[config.mk]
export PLATFORM = ihp-sg13g2
export DESIGN_NAME = kbd_ps2io
export DESIGN_NICKNAME = d
export VERILOG_FILES = /design/src/rtl/kbd_pkg.sv /design/src/rtl/kbd_ps2io_line_filter.sv /design/src/rtl/kbd_ps2io.sv
export SDC_FILE = /design/constraint.sdc
export NUM_CORES = 1
export LEC_CHECK = 0
export ABC_CLOCK_PERIOD_IN_PS = 2380
export BUFFER_PORTS_ARGS = -buffer_cell sg13g2_buf_2
export CAP_MARGIN = 15
export CORE_MARGIN = 20
export CORE_UTILIZATION = 45
export CTS_CLUSTER_SIZE = 4
export DETAILED_ROUTE_END_ITERATION = 8
export PLACE_DENSITY = 0.63
export SYNTH_ARGS = -nofsm -noshare
export SYNTH_HDL_FRONTEND = slang
export SYNTH_SLANG_ARGS = --single-unit
[constraint.sdc]
create_clock -name sys_clk_i -period 2.38 [get_ports sys_clk_i]
set_input_delay 0.476 -clock sys_clk_i [delete_from_list [all_inputs] [get_ports sys_clk_i]]
set_output_delay 0.476 -clock sys_clk_i [all_outputs]
set_load 0.01 [all_outputs]
[src/rtl/kbd_pkg.sv]
// Shared constants and types for the Kestrel-2 PS/2 keyboard port.
package kbd_pkg;

  // Bit positions inside the CPU-visible status/data word.
  localparam int KBD_VALID = 15;
  localparam int KBD_OVR   = 14;
  localparam int KBD_ERR   = 13;

  // Start + 8 data + parity + stop.
  localparam int PS2_FRAME_BITS = 11;

  // Receiver state encoding.
  typedef enum logic [1:0] {
    ST_IDLE  = 2'd0,
    ST_RECV  = 2'd1,
    ST_CHECK = 2'd2
  } rx_state_t;

endpackage : kbd_pkg

[src/rtl/kbd_ps2io_line_filter.sv]
// PS/2 line conditioner: 2-flop synchroniser, FILTER_LEN-sample debounce,
// and a one-cycle pulse on each filtered 1->0 transition.
module ps2_line_filter #(
  parameter int FILTER_LEN = 8
) (
  input  logic i_clk,
  input  logic i_rst_n,
  input  logic i_line,
  output logic o_filt,
  output logic o_fall
);

  localparam int CW = $clog2(FILTER_LEN + 1);

  logic [1:0]    r_sync;
  logic          r_filt;
  logic          r_fall;
  logic [CW-1:0] r_cnt;

  // Synchronise the pin and accept a new level only after FILTER_LEN agreeing samples.
  // NOTE: every register here is updated with <= so all of them see the pre-edge
  // values of each other; blocking assignments would turn r_sync into a single flop.
  always_ff @(posedge i_clk or negedge i_rst_n) begin
    if (!i_rst_n) begin
      r_sync <= 2'b11;
      r_filt <= 1'b1;
      r_fall <= 1'b0;
      r_cnt  <= '0;
    end else begin
      r_sync <= {r_sync[0], i_line};
      r_fall <= 1'b0;
      if (r_sync[1] != r_filt) begin
        if (r_cnt == CW'(FILTER_LEN - 1)) begin
          r_filt <= r_sync[1];
          r_fall <= r_filt;
          r_cnt  <= '0;
        end else begin
          r_cnt <= r_cnt + CW'(1);
        end
      end else begin
        r_cnt <= '0;
      end
    end
  end

  assign o_filt = r_filt;
  assign o_fall = r_fall;

endmodule : ps2_line_filter

[src/rtl/kbd_ps2io.sv]
// PS/2 keyboard receiver with scan-code FIFO, served to the J1A as a
// one-wait-state cyc/stb/ack data-bus slave.
module kbd_ps2io
  import kbd_pkg::*;
#(
  parameter int FIFO_DEPTH     = 8,
  parameter int FILTER_LEN     = 8,
  parameter int TIMEOUT_CYCLES = 50000
) (
  input  logic        sys_clk_i,
  input  logic        sys_rst_i,
  input  logic        ps2c_i,
  input  logic        ps2d_i,
  input  logic [15:0] dat_dat_i,
  output logic [15:0] dat_dat_o,
  input  logic        dat_we_i,
  input  logic        dat_cyc_i,
  input  logic        dat_stb_i,
  output logic        dat_ack_o,
  output logic        kbd_rdy_o
);

  localparam int PTR_W = $clog2(FIFO_DEPTH);
  localparam int CNT_W = PTR_W + 1;
  localparam int TO_W  = $clog2(TIMEOUT_CYCLES + 1);
  localparam int LAST_BIT = PS2_FRAME_BITS - 2;

  // ---------------------------------------------------------------- line conditioning
  logic w_ps2c_filt, w_ps2c_fall;
  logic w_ps2d_filt, w_ps2d_fall;

  ps2_line_filter #(.FILTER_LEN(FILTER_LEN)) u_filt_clk (
    .i_clk  (sys_clk_i),
    .i_rst_n(sys_rst_i),
    .i_line (ps2c_i),
    .o_filt (w_ps2c_filt),
    .o_fall (w_ps2c_fall)
  );

  ps2_line_filter #(.FILTER_LEN(FILTER_LEN)) u_filt_dat (
    .i_clk  (sys_clk_i),
    .i_rst_n(sys_rst_i),
    .i_line (ps2d_i),
    .o_filt (w_ps2d_filt),
    .o_fall (w_ps2d_fall)
  );

  // ---------------------------------------------------------------- receiver FSM
  rx_state_t       r_state;
  logic [3:0]      r_bitcnt;
  logic [9:0]      r_shift;     // {stop, parity, data[7:0]} once complete
  logic [TO_W-1:0] r_to_cnt;
  logic            r_push_req;  // one-cycle: good byte ready in r_byte
  logic [7:0]      r_byte;
  logic            r_err_evt;   // one-cycle: bad frame or timeout

  // Deframe start/data/parity/stop, validate in CHECK and abort stalled frames.
  always_ff @(posedge sys_clk_i or negedge sys_rst_i) begin
    if (!sys_rst_i) begin
      r_state    <= ST_IDLE;
      r_bitcnt   <= '0;
      r_shift    <= '0;
      r_to_cnt   <= '0;
      r_push_req <= 1'b0;
      r_byte     <= '0;
      r_err_evt  <= 1'b0;
    end else begin
      r_push_req <= 1'b0;
      r_err_evt  <= 1'b0;
      case (r_state)
        ST_IDLE: begin
          if (w_ps2c_fall && !w_ps2d_filt) begin
            r_state  <= ST_RECV;
            r_bitcnt <= '0;
            r_to_cnt <= '0;
          end
        end
        ST_RECV: begin
          if (w_ps2c_fall) begin
            r_shift  <= {w_ps2d_filt, r_shift[9:1]};
            r_to_cnt <= '0;
            if (r_bitcnt == 4'(LAST_BIT)) r_state <= ST_CHECK;
            else r_bitcnt <= r_bitcnt + 4'd1;
          end else if (r_to_cnt == TO_W'(TIMEOUT_CYCLES - 1)) begin
            r_err_evt <= 1'b1;
            r_state   <= ST_IDLE;
          end else begin
            r_to_cnt <= r_to_cnt + TO_W'(1);
          end
        end
        ST_CHECK: begin
          // Odd parity over data+parity, and the stop bit must be high.
          if ((^r_shift[8:0]) && r_shift[9]) begin
            r_push_req <= 1'b1;
            r_byte     <= r_shift[7:0];
          end else begin
            r_err_evt <= 1'b1;
          end
          r_state <= ST_IDLE;
        end
        default: r_state <= ST_IDLE;
      endcase
    end
  end

  // ---------------------------------------------------------------- bus decode
  logic r_ack;
  logic w_req, w_rd, w_wr;

  assign w_req = dat_cyc_i & dat_stb_i & ~r_ack;
  assign w_rd  = w_req & ~dat_we_i;
  assign w_wr  = w_req & dat_we_i;

  // ---------------------------------------------------------------- FIFO
  logic [7:0]       r_mem [FIFO_DEPTH];
  logic [PTR_W-1:0] r_wr_ptr, r_rd_ptr;
  logic [CNT_W-1:0] r_count, w_count_nxt;
  logic             w_empty, w_full, w_pop, w_push, w_ovr_set;

  assign w_empty   = (r_count == '0);
  assign w_full    = (r_count == CNT_W'(FIFO_DEPTH));
  assign w_pop     = w_rd & ~w_empty;
  // A pop on the same edge frees the slot, so a full FIFO still accepts the byte.
  assign w_push    = r_push_req & (~w_full | w_pop);
  assign w_ovr_set = r_push_req & w_full & ~w_pop;

  // Next occupancy from this cycle's push/pop pair.
  // NOTE: w_count_nxt gets a default before any branch so no path leaves it
  // unassigned, which would otherwise infer a latch.
  always_comb begin
    w_count_nxt = r_count;
    if (w_push && !w_pop)      w_count_nxt = r_count + CNT_W'(1);
    else if (!w_push && w_pop) w_count_nxt = r_count - CNT_W'(1);
  end

  // Scan-code storage.
  // NOTE: the array has no reset; contents are only visible through r_count,
  // which is reset, and leaving it out lets the storage map to plain RAM.
  always_ff @(posedge sys_clk_i) begin
    if (w_push) r_mem[r_wr_ptr] <= r_byte;
  end

  // Pointers, occupancy and the registered ready level.
  always_ff @(posedge sys_clk_i or negedge sys_rst_i) begin
    if (!sys_rst_i) begin
      r_wr_ptr <= '0;
      r_rd_ptr <= '0;
      r_count  <= '0;
      kbd_rdy_o <= 1'b0;
    end else begin
      if (w_push) r_wr_ptr <= r_wr_ptr + PTR_W'(1);
      if (w_pop)  r_rd_ptr <= r_rd_ptr + PTR_W'(1);
      r_count   <= w_count_nxt;
      kbd_rdy_o <= (w_count_nxt != '0);
    end
  end

  // ---------------------------------------------------------------- flags & bus
  logic r_ovr, r_err;
  logic [15:0] r_dat;

  // Sticky error flags; a set on the same edge as a write-clear wins.
  always_ff @(posedge sys_clk_i or negedge sys_rst_i) begin
    if (!sys_rst_i) begin
      r_ovr <= 1'b0;
      r_err <= 1'b0;
    end else begin
      r_ovr <= w_ovr_set | (r_ovr & ~(w_wr & dat_dat_i[KBD_OVR]));
      r_err <= r_err_evt | (r_err & ~(w_wr & dat_dat_i[KBD_ERR]));
    end
  end

  // One-wait-state ack; a read latches the status word and pops on the same edge.
  always_ff @(posedge sys_clk_i or negedge sys_rst_i) begin
    if (!sys_rst_i) begin
      r_ack <= 1'b0;
      r_dat <= '0;
    end else begin
      r_ack <= w_req;
      if (w_rd) begin
        r_dat            <= '0;
        r_dat[KBD_VALID] <= ~w_empty;
        r_dat[KBD_OVR]   <= r_ovr;
        r_dat[KBD_ERR]   <= r_err;
        r_dat[7:0]       <= w_empty ? 8'h00 : r_mem[r_rd_ptr];
      end
    end
  end

  assign dat_ack_o = r_ack;
  assign dat_dat_o = r_dat;

  // Write data bits other than the flag clears, and the unused filter outputs.
  logic w_unused;
  assign w_unused = ^{dat_dat_i[15], dat_dat_i[12:0], w_ps2c_filt, w_ps2d_fall};

endmodule : kbd_ps2io

### Word level (Yosys, flattened, before mapping)

Memories as Yosys holds them, arrays and structs flattened.
Index checks and enable logic that the tools add are counted.

| storage, ports and cells | value |
|---|---|
| memories | 1 |
| bits in registers | 82 |
| word-level logic and storage cells | 117 |
| bits in writable memories | 64 |
| output and inout bits | 18 |
| bits of input ports | 23 |

| cells by class | value |
|---|---|
| bitwise operators | 22 |
| add/sub/neg operators | 8 |
| eq/ne operators | 15 |
| reduce and logical (&&, ||, !) cells | 19 |
| multiplexer cells | 30 |

Memories:

| memory | depth | bits a word | rd ports | clocked after Yosys merged registers in | wr ports | line | text |
|---|---|---|---|---|---|---|---|
| r_mem | 8 | 8 | 1 | 0 | 1 | kbd_ps2io.sv:115 | `logic [7:0] r_mem [FIFO_DEPTH];` |

Operators by type and width:

| operator | count |
|---|---|
| two-way mux 16 bit | 3 |
| two-way mux 4 bit | 9 |
| case mux 16 bit (2 select lines) | 1 |
| adder 16 x 1 -> 16 bit, second input constant | 1 |
| adder 4 x 1 -> 4 bit, second input constant | 4 |
| == test 16 bit, second input constant | 1 |
| AND 1 bit | 12 |
| two-way mux 1 bit | 9 |
| parity 9 bit | 1 |
| == test 4 x 3 -> 1 bit, second input constant | 2 |
| == test 4 bit, second input constant | 2 |
| two-way mux 2 bit | 4 |
| two-way mux 8 bit | 1 |
| case mux 4 bit (2 select lines) | 1 |
| AND reduction 2 bit | 4 |
| inverter 1 bit | 7 |
| adder 3 x 1 -> 3 bit, second input constant | 2 |
| inequality test 3 x 2 -> 1 bit, second input constant | 2 |
| AND reduction 3 bit | 2 |
| logical AND 1 bit | 4 |
| logical NOT 4 bit | 1 |
| inequality test 2 bit, second input constant | 2 |
| case mux 2 bit (2 select lines) | 1 |
| AND reduction 4 bit | 1 |
| other kinds (12) | 17 |

### Longest topological paths before layout

Gate-level depths: netlist of the first run.

| logic depth | value |
|---|---|
| word-level depth | 11 |
| mapped depth | 8 |
| mapped depth without buffers | 5 |

### Modules after synthesis

Synthesis of the first run repeated with hierarchy kept, for this count alone.

| unflattened totals | value |
|---|---|
| cells, all modules | 593 |
| area total of the unflattened synthesis | 12732.8 sq um |

By module, submodules not included:

| module | sequential area each (sq um) | cells each | times used | area an instance (sq um) |
|---|---|---|---|---|
| kbd_ps2io | 6417.5 | 545 | 1 | 11644.1 |
| ps2_line_filter | 391.9 | 24 | 2 | 544.3 |

### Least setup slack after synthesis of the first run

OpenSTA, ideal clock, no wires.

| timing path | value |
|---|---|
| path type | input-to-reg |
| start point | input dat_cyc_i |
| end point | memory r_mem[2][0] |
| path slack | 0.905 ns |
| cell stages on the path | 8 |
| data required time | 2.258 ns |
| setup time | 0.122 ns |
| path buffers | 3 |
| arrival | 1.353 ns |
| cells stage by stage | nand3b_1 buf_4 or2_1 buf_4 a21o_1 nor3_2 buf_2 mux2_1 |

| between the ends | value |
|---|---|
| word-level cells in the longest chain between the ends | 8 |

Ends and longest elaborated chain:

| what | line | text |
|---|---|---|
| start, declared | kbd_ps2io.sv:17 | `input logic dat_cyc_i,` |
| AND 1 bit (2 in series) | kbd_ps2io.sv:110 | `assign w_req = dat_cyc_i & dat_stb_i & ~r_ack;` |
| AND 1 bit | kbd_ps2io.sv:111 | `assign w_rd = w_req & ~dat_we_i;` |
| AND 1 bit | kbd_ps2io.sv:122 | `assign w_pop = w_rd & ~w_empty;` |
| OR 1 bit | kbd_ps2io.sv:124 | `assign w_push = r_push_req & (~w_full \| w_pop);` |
| AND 1 bit | kbd_ps2io.sv:124 |  |
| two-way mux 1 bit | kbd_ps2io.sv:140 | `if (w_push) r_mem[r_wr_ptr] <= r_byte;` |
| two-way mux 1 bit (implied by the code) | kbd_ps2io.sv:140 |  |
| end, declared | kbd_ps2io.sv:115 |  |

No other way between the ends.

### Final worst setup path of the first run

| timing path | value |
|---|---|
| start point | register r_count[3] |
| end point | memory r_mem[0][2] |

| between the ends | value |
|---|---|
| word-level cells in the longest chain between the ends | 7 |
| elaborated cells between the ends (all ways) | 9 |
| those cells by class | eq/ne (1); mux (2); bitwise (5); reduce/logical (1) |

Ends and longest elaborated chain:

| what | line | text |
|---|---|---|
| start, declared | kbd_ps2io.sv:117 | `logic [CNT_W-1:0] r_count, w_count_nxt;` |
| start signal, assigned | kbd_ps2io.sv:153 | `r_count <= w_count_nxt;` |
| logical NOT 4 bit | kbd_ps2io.sv:120 | `assign w_empty = (r_count == '0);` |
| inverter 1 bit | kbd_ps2io.sv:122 |  |
| AND 1 bit | kbd_ps2io.sv:122 |  |
| OR 1 bit * | kbd_ps2io.sv:124 |  |
| AND 1 bit * | kbd_ps2io.sv:124 |  |
| two-way mux 1 bit * | kbd_ps2io.sv:140 |  |
| two-way mux 1 bit (implied by the code) * | kbd_ps2io.sv:140 |  |

Every way passes the cells marked *; elsewhere a longest branch is shown, timed or not.

==> results of run 1 <==
power breakdown:
part	switching [mW]	internal, mW	total, mW
sequential	0.0886	3.46	3.55
clock	0.865	2.01	2.87
combinational	0.214	0.391	0.605
critical path, cell delays in order (launching register included):
cell	delay, ps
dfrbpq_1	230
inv_1	100
nor4_2	280
a21o_1	250
nand2b_1	100
buf_1	290
mux2_1	230
layout make-up:
| type | instances | area, um^2 |
|---|---|---|
| inverter | 20 | 109 |
| clock buffer | 49 | 1500 |
| clock inverter | 14 | 76.2 |
| multi-input combinational | 343 | 4740 |
| tie | 69 | 501 |
| timing repair buffer | 68 | 537 |
| fill | 1410 | 12500 |
| sequential | 146 | 7150 |
sequential cells by signal, indices dropped and copies added (netlist names), 3 cells and up:
| name | cells |
|---|---|
| r_bitcnt | 4 |
| u_filt_dat.r_cnt | 4 |
| r_count | 4 |
| dat_dat_o | 11 |
| r_to_cnt | 16 |
| r_mem | 64 |
| r_wr_ptr | 3 |
| r_rd_ptr | 3 |
| r_shift | 10 |
| u_filt_clk.r_cnt | 4 |
| r_byte | 8 |
path summary, 6_finish.rpt:
path,from,to,slack [ps],cells past startpoint
min in group asynchronous,sys_rst_i,r_state[1],340,1
worst max register to register,r_count[3],r_mem[0][2],780,6
worst min-delay path,u_filt_dat.r_sync[0],u_filt_dat.r_sync[1],190,0
worst min register to register,u_filt_dat.r_sync[0],u_filt_dat.r_sync[1],190,0
worst max-delay path,r_count[3],r_mem[0][2],780,6
max in group asynchronous,sys_rst_i,dat_dat_o[1],1390,4
layout by cell type (no fill, tap or decap), types with 3 or more instances in the layout:
cell type,instances
nor4_1,9
dfrbpq_1,146
mux2_1,94
buf_16,16
tiehi,64
inv_1,34
mux4_1,16
or2_1,6
nor2_1,35
tielo,5
xnor2_1,23
nand3_1,16
o21ai_1,16
buf_8,33
a21oi_1,11
buf_2,24
buf_1,44
a22oi_1,11
nor4_2,3
nand2b_1,12
a21o_1,9
nand4_1,13
nor3_1,8
xor2_1,8
and2_1,3
nand2_1,21
nor2b_1,8
nor3_2,5
metal layers:
layer	up-vias	track usage, %	wire length [um]
Metal5	-	0	17
Metal1	2313	-	-
Metal2	2013	16.3	10800
Metal3	55	9.62	8120
Metal4	4	0	251
kinds of logic (layout without fill, tap and decap cells):
logic type | count (synthesis) | count (layout) | synth area share (%)
flops | 146 | 146 | 57.0
compound gates | 51 | 51 | 4.28
buf+inv | 74 | 151 | 5.02
mux | 111 | 111 | 18.6
other cells | 2 | 69 | 0.116
simple gates | 150 | 150 | 11.3
xor+xnor | 31 | 31 | 3.59
stage by stage:
stage / hold WS (ps) / setup slack, ps / power (mW) / instances
3_3_place_gp: 184 / 524 / 4.17 / 646
5_1_grt: 190 / 645 / 7.23 / 709
4_1_cts: 190 / 760 / 7.06 / 709
3_5_place_dp: 184 / 491 / 4.18 / 646
6_report: 190 / 779 / 7.03 / 709
2_1_floorplan: 184 / 905 / 4.08 / 632
==> metrics.txt, run 1 <==
# TYPE chip_impl_metric gauge
chip_impl_info{name="outcome",value="finished with violations"} 1
chip_impl_info{name="violations",value="max-fanout violations"} 1
chip_impl_metric{name="critPathArrivalTime",unit="ps"} 1850
chip_impl_metric{name="yosys.area.top_type_share",unit="%"} 57.0
chip_impl_info{name="worstSetupPathType",value="reg -> reg"} 1
chip_impl_metric{name="initial_core_util",unit="%"} 46.3
chip_impl_metric{name="floorplan.die_area",unit="mm^2"} 0.0428
chip_impl_metric{name="netlist-cell-type-count",unit=""} 38
chip_impl_metric{name="vdd.ir_drop.worst",unit="mV"} 5.98
chip_impl_metric{name="layout_min_cycle_time",unit="ps"} 1600
chip_impl_metric{name="achievable-frequency",unit="MHz"} 625
chip_impl_metric{name="global_route_wire_length_before_repair",unit="um"} 30900
chip_impl_metric{name="io_buffer_count",unit=""} 21
chip_impl_metric{name="max_cap_viol_count",unit=""} 0
chip_impl_metric{name="ys_seq_elements",unit=""} 146
chip_impl_metric{name="synthesis.instances",unit=""} 565
chip_impl_metric{name="final.period_utilization",unit="%"} 67.3
chip_impl_metric{name="worstSkewPairLatency",unit="ps"} 380
chip_impl_metric{name="slew-limit-headroom",unit="%"} 84.2
chip_impl_metric{name="die_w",unit="um"} 207
chip_impl_metric{name="post_detailed_route_drc_marker_count",unit=""} 0
chip_impl_metric{name="timing.clock.skew",unit="ps"} 14.1
chip_impl_info{name="yosys-top-cells-count",value="dfrbpq_1, mux2_1, nor2_1"} 1
chip_impl_metric{name="postCtsHoldBufs",unit=""} 0
chip_impl_metric{name="num_rows",unit=""} 43
chip_impl_metric{name="detail_route.first_pass.iterations",unit=""} 4
chip_impl_info{name="min_path_type",value="reg -> reg"} 1
chip_impl_metric{name="place.detailed.hpwl",unit="um"} 13400
chip_impl_metric{name="cellLeakagePower",unit="nW"} 876
chip_impl_metric{name="grt_util_all_layers",unit="%"} 6.28
chip_impl_metric{name="avgRoutedWirePerCell",unit="um"} 27.0
chip_impl_metric{name="viasPerCell",unit=""} 6.18
chip_impl_metric{name="report.final.setup_viol",unit=""} 0
chip_impl_metric{name="cts_inserted_buffers",unit=""} 49
chip_impl_metric{name="timing_max_transition_violations_final",unit=""} 0
chip_impl_metric{name="hold_viol",unit=""} 0
chip_impl_metric{name="drt-initial-drc-count",unit=""} 180
chip_impl_metric{name="well_tap_count",unit=""} 0
chip_impl_metric{name="core_area",unit="mm^2"} 0.0271
chip_impl_metric{name="tightest_slew",unit="ps"} 396
chip_impl_metric{name="yosysWarningCount",unit=""} 1
chip_impl_info{name="critical_path.startpoint_type",value="flop"} 1
chip_impl_metric{name="syn2layout_area_growth",unit="%"} 16.6
chip_impl_metric{name="ant_nets",unit=""} 0
chip_impl_metric{name="cts_setup_buffers",unit=""} 0
chip_impl_metric{name="critical_path.max_fanout",unit=""} 8
chip_impl_metric{name="final_nets",unit=""} 720
chip_impl_info{name="yosys-top-cells-area",value="dfrbpq_1, mux2_1, mux4_1"} 1
chip_impl_metric{name="final_core_utilization",unit="%"} 54.0
chip_impl_metric{name="dieHeight",unit="um"} 207
chip_impl_metric{name="placement.cell_area",unit="mm^2"} 0.0130
chip_impl_metric{name="num_io_pins",unit=""} 41
chip_impl_info{name="netlist.top_cell.by_area",value="dfrbpq_1"} 1
chip_impl_metric{name="antenna_cells_inserted",unit=""} 0
chip_impl_metric{name="required",unit="ps"} 2630
chip_impl_metric{name="clock_sink_count",unit=""} 146
chip_impl_info{name="cts_root_buf",value="buf_8"} 1
chip_impl_info{name="cts_tree",value="done"} 1
chip_impl_metric{name="grt_antenna_before_repair",unit=""} 0
chip_impl_metric{name="post_cts_resize_count",unit=""} 0
chip_impl_metric{name="global_route.overflow_total",unit=""} 0
chip_impl_metric{name="fanout_violations",unit=""} 1
chip_impl_metric{name="seq_area_frac_synth",unit="%"} 57.0
chip_impl_metric{name="synth.cell_area",unit="mm^2"} 0.0125
chip_impl_metric{name="clk_path_buf_depth",unit=""} 3
chip_impl_metric{name="vias",unit=""} 4385
chip_impl_info{name="synth_flop_cell",value="dfrbpq_1"} 1
chip_impl_info{name="nature_of_the_critical_path_endpoint",value="flop"} 1
chip_impl_metric{name="cellPowerDensity",unit="mW/mm^2"} 481
chip_impl_metric{name="largest_net_degree_at_the_start_of_global_routing",unit=""} 17
chip_impl_metric{name="synth_area_per_cell",unit="um^2"} 22.2
chip_impl_metric{name="final_area",unit="mm^2"} 0.0146
chip_impl_metric{name="tns",unit="ps"} 0
chip_impl_metric{name="final_weighted_congestion_in_routability_driven_placement",unit=""} 0.471
chip_impl_info{name="grt_setup_unrepaired",value="no"} 1
chip_impl_info{name="synthMostInstantiatedCell",value="dfrbpq_1"} 1
chip_impl_metric{name="clkTransAtPathRegs",unit="ps"} 30
chip_impl_metric{name="fraction_of_final_layout_cells_sized_beyond_drive_strength_1",unit="%"} 12.3
chip_impl_metric{name="final_wirelength",unit="um"} 19200
chip_impl_metric{name="grt_pass1_vias",unit=""} 4693
chip_impl_metric{name="cts_max_level",unit=""} 5
Power figures use the tool's default switching activity.
==> run 2, diff against run 1 <==
ABC_AREA = 1   (was not set)
ABC_CLOCK_PERIOD_IN_PS = 1350   (was 2380)
PLACE_DENSITY = 0.66   (was 0.63)
clock period = 1.35 ns   (was 2.38 ns; I/O delays follow)
==> metrics.txt, run 2 <==
# TYPE chip_impl_metric gauge
chip_impl_metric{name="slowest_delay",unit="ps"} 200
chip_impl_info{name="layout.cells.most_common",value="dfrbpq_1"} 1
chip_impl_metric{name="netlist-cell-type-count",unit=""} 28
chip_impl_info{name="grt_setup_unrepaired",value="no"} 1
chip_impl_metric{name="global_route_wire_length_before_repair",unit="um"} 31800
chip_impl_metric{name="vias",unit=""} 5292
chip_impl_metric{name="num_rows",unit=""} 42
chip_impl_metric{name="avgRoutedWirePerCell",unit="um"} 21.3
chip_impl_metric{name="grt_pass1_vias",unit=""} 5276
chip_impl_info{name="outcome",value="finished with violations"} 1
chip_impl_metric{name="core_area",unit="mm^2"} 0.0260
chip_impl_metric{name="largest_net_degree_at_the_start_of_global_routing",unit=""} 17
chip_impl_info{name="min_path_type",value="in -> reg"} 1
chip_impl_metric{name="worstSkewPairLatency",unit="ps"} 370
chip_impl_info{name="worst_hold_startpoint",value="dat_dat_i[14]"} 1
chip_impl_metric{name="fill_cells",unit=""} 1386
chip_impl_metric{name="final_area",unit="mm^2"} 0.0148
chip_impl_metric{name="cts_max_level",unit=""} 5
chip_impl_metric{name="layout_min_cycle_time",unit="ps"} 1240
chip_impl_metric{name="final_nets",unit=""} 949
chip_impl_metric{name="final.period_utilization",unit="%"} 92.0
chip_impl_metric{name="post_detailed_route_drc_marker_count",unit=""} 0
chip_impl_metric{name="well_tap_count",unit=""} 0
chip_impl_metric{name="final_wirelength",unit="um"} 20000
chip_impl_info{name="largest-register",value="r_mem"} 1
chip_impl_metric{name="fanout_violations",unit=""} 1
chip_impl_metric{name="cellLeakagePower",unit="nW"} 787
chip_impl_metric{name="syn2layout_area_growth",unit="%"} 22.1
chip_impl_info{name="critical_path.startpoint_type",value="flop"} 1
chip_impl_metric{name="placement.cell_area",unit="mm^2"} 0.0131
chip_impl_metric{name="yosysWarningCount",unit=""} 1
chip_impl_info{name="worst_path_dominant_cell_family",value="simple AND/OR/NAND/NOR gates"} 1
chip_impl_metric{name="report.final.setup_viol",unit=""} 0
chip_impl_metric{name="path_buf_inv",unit=""} 3
chip_impl_info{name="cts_root_buf",value="buf_8"} 1
chip_impl_info{name="worstSetupPathType",value="reg -> reg"} 1
chip_impl_metric{name="clkTransAtPathRegs",unit="ps"} 20
chip_impl_metric{name="drt-initial-drc-count",unit=""} 212
chip_impl_metric{name="required",unit="ps"} 1600
chip_impl_metric{name="achievable-frequency",unit="MHz"} 805
chip_impl_metric{name="hold_slack",unit="ps"} 138
chip_impl_info{name="synthMostInstantiatedCell",value="dfrbpq_1"} 1
chip_impl_info{name="r2r_start",value="r_count[0]"} 1
chip_impl_info{name="crit_path_frequent_cell",value="nand2_1"} 1
chip_impl_metric{name="placed_cells",unit=""} 866
chip_impl_info{name="top_library_cells_by_usage_in_the_layout_fill_and_taps_aside",value="dfrbpq_1, nand2_1, o21ai_1"} 1
chip_impl_metric{name="tightest_slew",unit="ps"} 264
chip_impl_metric{name="viasPerCell",unit=""} 5.64
chip_impl_info{name="netlist.top_cell.by_area",value="dfrbpq_1"} 1
chip_impl_metric{name="antenna_cells_inserted",unit=""} 0
chip_impl_metric{name="synth_area_per_cell",unit="um^2"} 16.3
chip_impl_info{name="cts_tree",value="done"} 1
chip_impl_metric{name="clk_path_buf_depth",unit=""} 3
chip_impl_metric{name="hold_viol",unit=""} 0
chip_impl_metric{name="die_w",unit="um"} 204
chip_impl_metric{name="max_cap_viol_count",unit=""} 0
chip_impl_metric{name="critPathArrivalTime",unit="ps"} 1490
chip_impl_metric{name="largest_register_ffs",unit=""} 64
chip_impl_info{name="nature_of_the_critical_path_endpoint",value="flop"} 1
chip_impl_metric{name="ys_seq_elements",unit=""} 146
chip_impl_metric{name="floorplan.die_area",unit="mm^2"} 0.0417
chip_impl_metric{name="final_weighted_congestion_in_routability_driven_placement",unit=""} 0.488
chip_impl_metric{name="final_core_utilization",unit="%"} 57.1
chip_impl_metric{name="ant_nets",unit=""} 0
chip_impl_metric{name="fraction_of_final_layout_cells_sized_beyond_drive_strength_1",unit="%"} 13.3
chip_impl_metric{name="global_route.overflow_total",unit=""} 0
chip_impl_metric{name="cts_inserted_buffers",unit=""} 49
chip_impl_metric{name="io_buffer_count",unit=""} 21
chip_impl_metric{name="vdd.ir_drop.worst",unit="mV"} 21.3
chip_impl_metric{name="critical_path.max_fanout",unit=""} 4
chip_impl_info{name="worst_setup_path_startpoint",value="r_count[0]"} 1
chip_impl_metric{name="yosys.area.top_type_share",unit="%"} 58.9
chip_impl_metric{name="slew-limit-headroom",unit="%"} 89.5
chip_impl_metric{name="cellPowerDensity",unit="mW/mm^2"} 864
chip_impl_metric{name="clock_sink_count",unit=""} 146
chip_impl_metric{name="grt_util_all_layers",unit="%"} 6.44
chip_impl_metric{name="initial_core_util",unit="%"} 46.7
chip_impl_metric{name="seq_area_frac_synth",unit="%"} 58.9
chip_impl_info{name="yosys-top-cells-area",value="dfrbpq_1, nand2_1, o21ai_1"} 1
chip_impl_metric{name="dieHeight",unit="um"} 204
chip_impl_metric{name="synth.cell_area",unit="mm^2"} 0.0121
chip_impl_metric{name="detail_route.first_pass.iterations",unit=""} 4
chip_impl_info{name="cp_cell_sequence",value="nor2_2 -> nand2_2 -> o21ai_1 -> buf_2 -> buf_1 -> nand2_1 -> nand2_1 -> nor2b_1 -> nor2_1 -> inv_1 -> nor2_1 -> nand2_1"} 1
chip_impl_metric{name="synthesis.instances",unit=""} 743
chip_impl_info{name="violations",value="max-fanout violations"} 1
chip_impl_metric{name="place.detailed.hpwl",unit="um"} 14700
chip_impl_info{name="yosys-top-cells-count",value="dfrbpq_1, nand2_1, o21ai_1"} 1
chip_impl_info{name="synth_flop_cell",value="dfrbpq_1"} 1
chip_impl_info{name="cp_slowest_cell",value="dfrbpq_1"} 1
chip_impl_metric{name="finalNonFillerCells",unit=""} 938
chip_impl_metric{name="timing_max_transition_violations_final",unit=""} 0
chip_impl_metric{name="num_io_pins",unit=""} 41
chip_impl_metric{name="timing.clock.skew",unit="ps"} 5.95
chip_impl_metric{name="grt_antenna_before_repair",unit=""} 0
run 2: kinds of logic after synthesis:
logic type                Yosys count  share of synthesized area (%)
muxes                               2                          0.299
xor gates and xnor gates           16                           1.91
and+or+nand+nor                   341                           23.2
other                               2                          0.120
DFF                               146                           58.9
AOI/OAI and AO/OA                 128                           9.81
buffers and inverters             108                           5.75
run 2: worst min-delay path, cell delays in order:
cell and delay, ps:
buf_2 60, nand3_1 40, nand2_1 50, o21ai_1 30
run 2: layout make-up:
type                       instances  area, um^2  share of cell area [%]
clock inverter                    14        76.2                   0.514
inverter                          76         419                    2.83
tie                               69         501                    3.38
timing repair buffer              97         880                    5.93
multi-input combinational        487        4300                    29.0
clock buffer                      49        1500                    10.1
sequential                       146        7150                    48.2
run 2: what timing repair did:
| item | 4_1_cts | 5_1_grt |
|---|---|---|
| setup buffers | 0 | 7 |
| hold endpoints to repair | 2 | 0 |
| pin swaps | 0 | 5 |
| setup endpoints to repair | 1 | 20 |
| hold buffers | 2 | 0 |
| resized for setup | 1 | 7 |
run 2: through the flow:
stage / power (mW) / setup slack [ps] / TNS [ps]
6_report: 12.8 / 108 / 0
5_1_grt: 13.3 / 3.97 / 0
4_1_cts: 12.9 / 17.3 / 0
3_3_place_gp: 7.72 / 22.2 / 0
2_1_floorplan: 7.28 / 193 / 0
3_5_place_dp: 7.78 / -8.32 / -8.32
run 2: power by group:
| group | switching (mW) | internal, mW |
|---|---|---|
| Combinational | 0.831 | 0.494 |
| Sequential | 0.149 | 6.30 |
| Clock | 1.50 | 3.54 |
run 2: layer usage:
metal	global-route usage (%)	routed length [um]
Metal3	9.98	8390
Metal5	0	0
Metal4	0.0317	613
Metal2	16.5	11000
run 2: final timing paths:
check	endpoint	slack, ps	depth (start not counted)
max in group asynchronous	r_byte[4]	760	3
hold reg to reg	u_filt_clk.r_sync[1]	190	0
min in group asynchronous	u_filt_dat.r_cnt[1]	150	1
setup reg to reg	kbd_rdy_o	110	12
hold / removal	r_ovr	140	4
setup / recovery	kbd_rdy_o	110	12
==> run 3, diff against run 2 <==
GPL_TIMING_DRIVEN = 0   (was not set)
==> metrics.txt, run 3 (synthesis results as in run 2) <==
# TYPE chip_impl_metric gauge
chip_impl_metric{name="drt-initial-drc-count",unit=""} 252
chip_impl_metric{name="well_tap_count",unit=""} 0
chip_impl_metric{name="largest_net_degree_at_the_start_of_global_routing",unit=""} 17
chip_impl_metric{name="dieHeight",unit="um"} 204
chip_impl_metric{name="final_wirelength",unit="um"} 21200
chip_impl_metric{name="vias",unit=""} 5373
chip_impl_metric{name="place.detailed.hpwl",unit="um"} 15000
chip_impl_metric{name="fanout_violations",unit=""} 1
chip_impl_metric{name="io_buffer_count",unit=""} 21
chip_impl_metric{name="grt_pass1_vias",unit=""} 5453
chip_impl_metric{name="final_weighted_congestion_in_routability_driven_placement",unit=""} 0.486
chip_impl_metric{name="post_detailed_route_drc_marker_count",unit=""} 0
chip_impl_metric{name="num_io_pins",unit=""} 41
chip_impl_metric{name="cellInternalPower",unit="mW"} 10.4
chip_impl_metric{name="antenna_cells_inserted",unit=""} 0
chip_impl_info{name="top_library_cells_by_usage_in_the_layout_fill_and_taps_aside",value="dfrbpq_1, nand2_1, o21ai_1"} 1
chip_impl_metric{name="tns",unit="ps"} 0
chip_impl_metric{name="timing.clock.skew",unit="ps"} 5.58
chip_impl_metric{name="cts_max_level",unit=""} 5
chip_impl_info{name="cts_root_buf",value="buf_8"} 1
chip_impl_metric{name="ant_nets",unit=""} 0
chip_impl_metric{name="initial_core_util",unit="%"} 46.7
chip_impl_metric{name="vdd.ir_drop.worst",unit="mV"} 18.3
chip_impl_metric{name="achievable-frequency",unit="MHz"} 793
chip_impl_metric{name="required",unit="ps"} 1600
chip_impl_info{name="critical_path.startpoint_type",value="flop"} 1
chip_impl_info{name="min_path_type",value="in -> reg"} 1
chip_impl_metric{name="global_route_wire_length_before_repair",unit="um"} 33300
chip_impl_metric{name="layout_min_cycle_time",unit="ps"} 1260
chip_impl_metric{name="num_rows",unit=""} 42
chip_impl_metric{name="grt_util_all_layers",unit="%"} 6.87
chip_impl_info{name="cts_tree",value="done"} 1
chip_impl_metric{name="hold_viol",unit=""} 0
chip_impl_metric{name="die_w",unit="um"} 204
chip_impl_metric{name="clkTransAtPathRegs",unit="ps"} 30
chip_impl_info{name="worstSetupPathType",value="reg -> reg"} 1
chip_impl_metric{name="slew-limit-headroom",unit="%"} 89.0
chip_impl_metric{name="max_cap_viol_count",unit=""} 0
chip_impl_metric{name="detail_route.first_pass.iterations",unit=""} 4
chip_impl_metric{name="core_area",unit="mm^2"} 0.0260
chip_impl_metric{name="final_core_utilization",unit="%"} 58.0
chip_impl_metric{name="largest_register_ffs",unit=""} 64
chip_impl_metric{name="cellLeakagePower",unit="nW"} 773
chip_impl_info{name="largest-register",value="r_mem"} 1
chip_impl_metric{name="grt_antenna_before_repair",unit=""} 0
chip_impl_info{name="nature_of_the_critical_path_endpoint",value="flop"} 1
chip_impl_metric{name="cellPowerDensity",unit="mW/mm^2"} 856
chip_impl_metric{name="p_sw_share",unit="%"} 19.7
chip_impl_metric{name="final_nets",unit=""} 966
chip_impl_metric{name="cts_inserted_buffers",unit=""} 49
chip_impl_info{name="grt_setup_unrepaired",value="yes"} 1
chip_impl_metric{name="power.share.clock",unit="%"} 39.3
chip_impl_metric{name="clk_path_buf_depth",unit=""} 3
chip_impl_info{name="outcome",value="finished with violations"} 1
chip_impl_metric{name="totalPowerFinal",unit="mW"} 12.9
chip_impl_metric{name="net-switching-power",unit="mW"} 2.54
chip_impl_metric{name="final.period_utilization",unit="%"} 93.5
chip_impl_metric{name="tightest_slew",unit="ps"} 277
chip_impl_metric{name="fraction_of_final_layout_cells_sized_beyond_drive_strength_1",unit="%"} 14.3
chip_impl_info{name="layout.cells.most_common",value="dfrbpq_1"} 1
chip_impl_metric{name="worstSkewPairLatency",unit="ps"} 370
chip_impl_metric{name="avgRoutedWirePerCell",unit="um"} 22.2
chip_impl_metric{name="syn2layout_area_growth",unit="%"} 24.0
chip_impl_metric{name="critical_path.max_fanout",unit=""} 8
chip_impl_metric{name="seqPwrFrac",unit="%"} 49.8
chip_impl_metric{name="critPathArrivalTime",unit="ps"} 1510
chip_impl_metric{name="timing_max_transition_violations_final",unit=""} 0
chip_impl_metric{name="global_route.overflow_total",unit=""} 0
chip_impl_metric{name="viasPerCell",unit=""} 5.63
chip_impl_info{name="violations",value="max-fanout violations"} 1
chip_impl_metric{name="power.share.combinational",unit="%"} 10.9
chip_impl_metric{name="clock_sink_count",unit=""} 146
chip_impl_metric{name="floorplan.die_area",unit="mm^2"} 0.0417
chip_impl_metric{name="report.final.setup_viol",unit=""} 0
==> run 3: what timing repair did <==
| item | 4_1_cts | 5_1_grt |
|---|---|---|
| resized for setup | 16 | 34 |
| setup endpoints to repair | 46 | 73 |
| pin swaps | 6 | 14 |
| setup buffers | 6 | 18 |
| hold endpoints to repair | 1 | 1 |
| cloned | 0 | 0 |
| hold buffers | 1 | 1 |
==> run 3: worst max-delay path, stage by stage (launching register included) <==
cell	delay, ps
dfrbpq_1	190
buf_1	100
buf_2	150
buf_1	120
buf_2	150
nand2b_1	90
nand3_1	60
nand3_1	140
nand3_1	90
o21ai_1	50
==> run 3: layout make-up <==
class | count | area, um^2
plain buffers | 30 | 288
inverters | 76 | 423
flip-flops and latches | 146 | 7160
clock buffers | 49 | 1500
fillers | 1387 | 10900
tie cells | 69 | 501
repair buffers | 84 | 775
multi-input cells | 487 | 4330
clock inverters | 14 | 76.2
==> run 3: metrics by stage <==
stage / hold WS [ps] / std cells / worst slack (ps) / area, um^2
6_report: 155 / 955 / 88.4 / 15100
5_1_grt: 135 / 955 / -24.4 / 15100
4_1_cts: 0.0558 / 939 / 8.41 / 14800
3_5_place_dp: 186 / 869 / -296 / 13100
3_3_place_gp: 185 / 831 / -209 / 12800
2_1_floorplan: 184 / 810 / 193 / 12600
==> run 3: worst paths after layout <==
kind / from / end / slack (ps) / depth (start not counted)
hold reg to reg: u_filt_clk.r_sync[0] / u_filt_clk.r_sync[1] / 190 / 0
hold / removal: dat_dat_i[13] / r_err / 160 / 3
min in group asynchronous: sys_rst_i / r_shift[2] / 260 / 2
setup / recovery: r_rd_ptr[0] / dat_dat_o[0] / 90 / 9
setup reg to reg: r_rd_ptr[0] / dat_dat_o[0] / 90 / 9
max in group asynchronous: sys_rst_i / r_err / 510 / 4
==> run 3: layer usage <==
metal	track usage, %	up-vias	share of wire, %	routed length, um
Metal5	0	-	0	0
Metal3	11.2	91	43	9120
Metal2	16.9	2387	54	11400
Metal4	0	0	3.5	740
Metal1	-	2895	-	-
==> run 3: power groups by stage <==
| stage | clock network [mW] | registers (mW) | logic (mW) |
|---|---|---|---|
| 6_report | 5.07 | 6.42 | 1.41 |
| 5_1_grt | 5.35 | 6.45 | 1.56 |
| 4_1_cts | 5.13 | 6.42 | 1.37 |
| 3_5_place_dp | 0 | 6.46 | 1.35 |
| 3_3_place_gp | 0 | 6.46 | 1.27 |
| 2_1_floorplan | 0 | 6.47 | 0.807 |
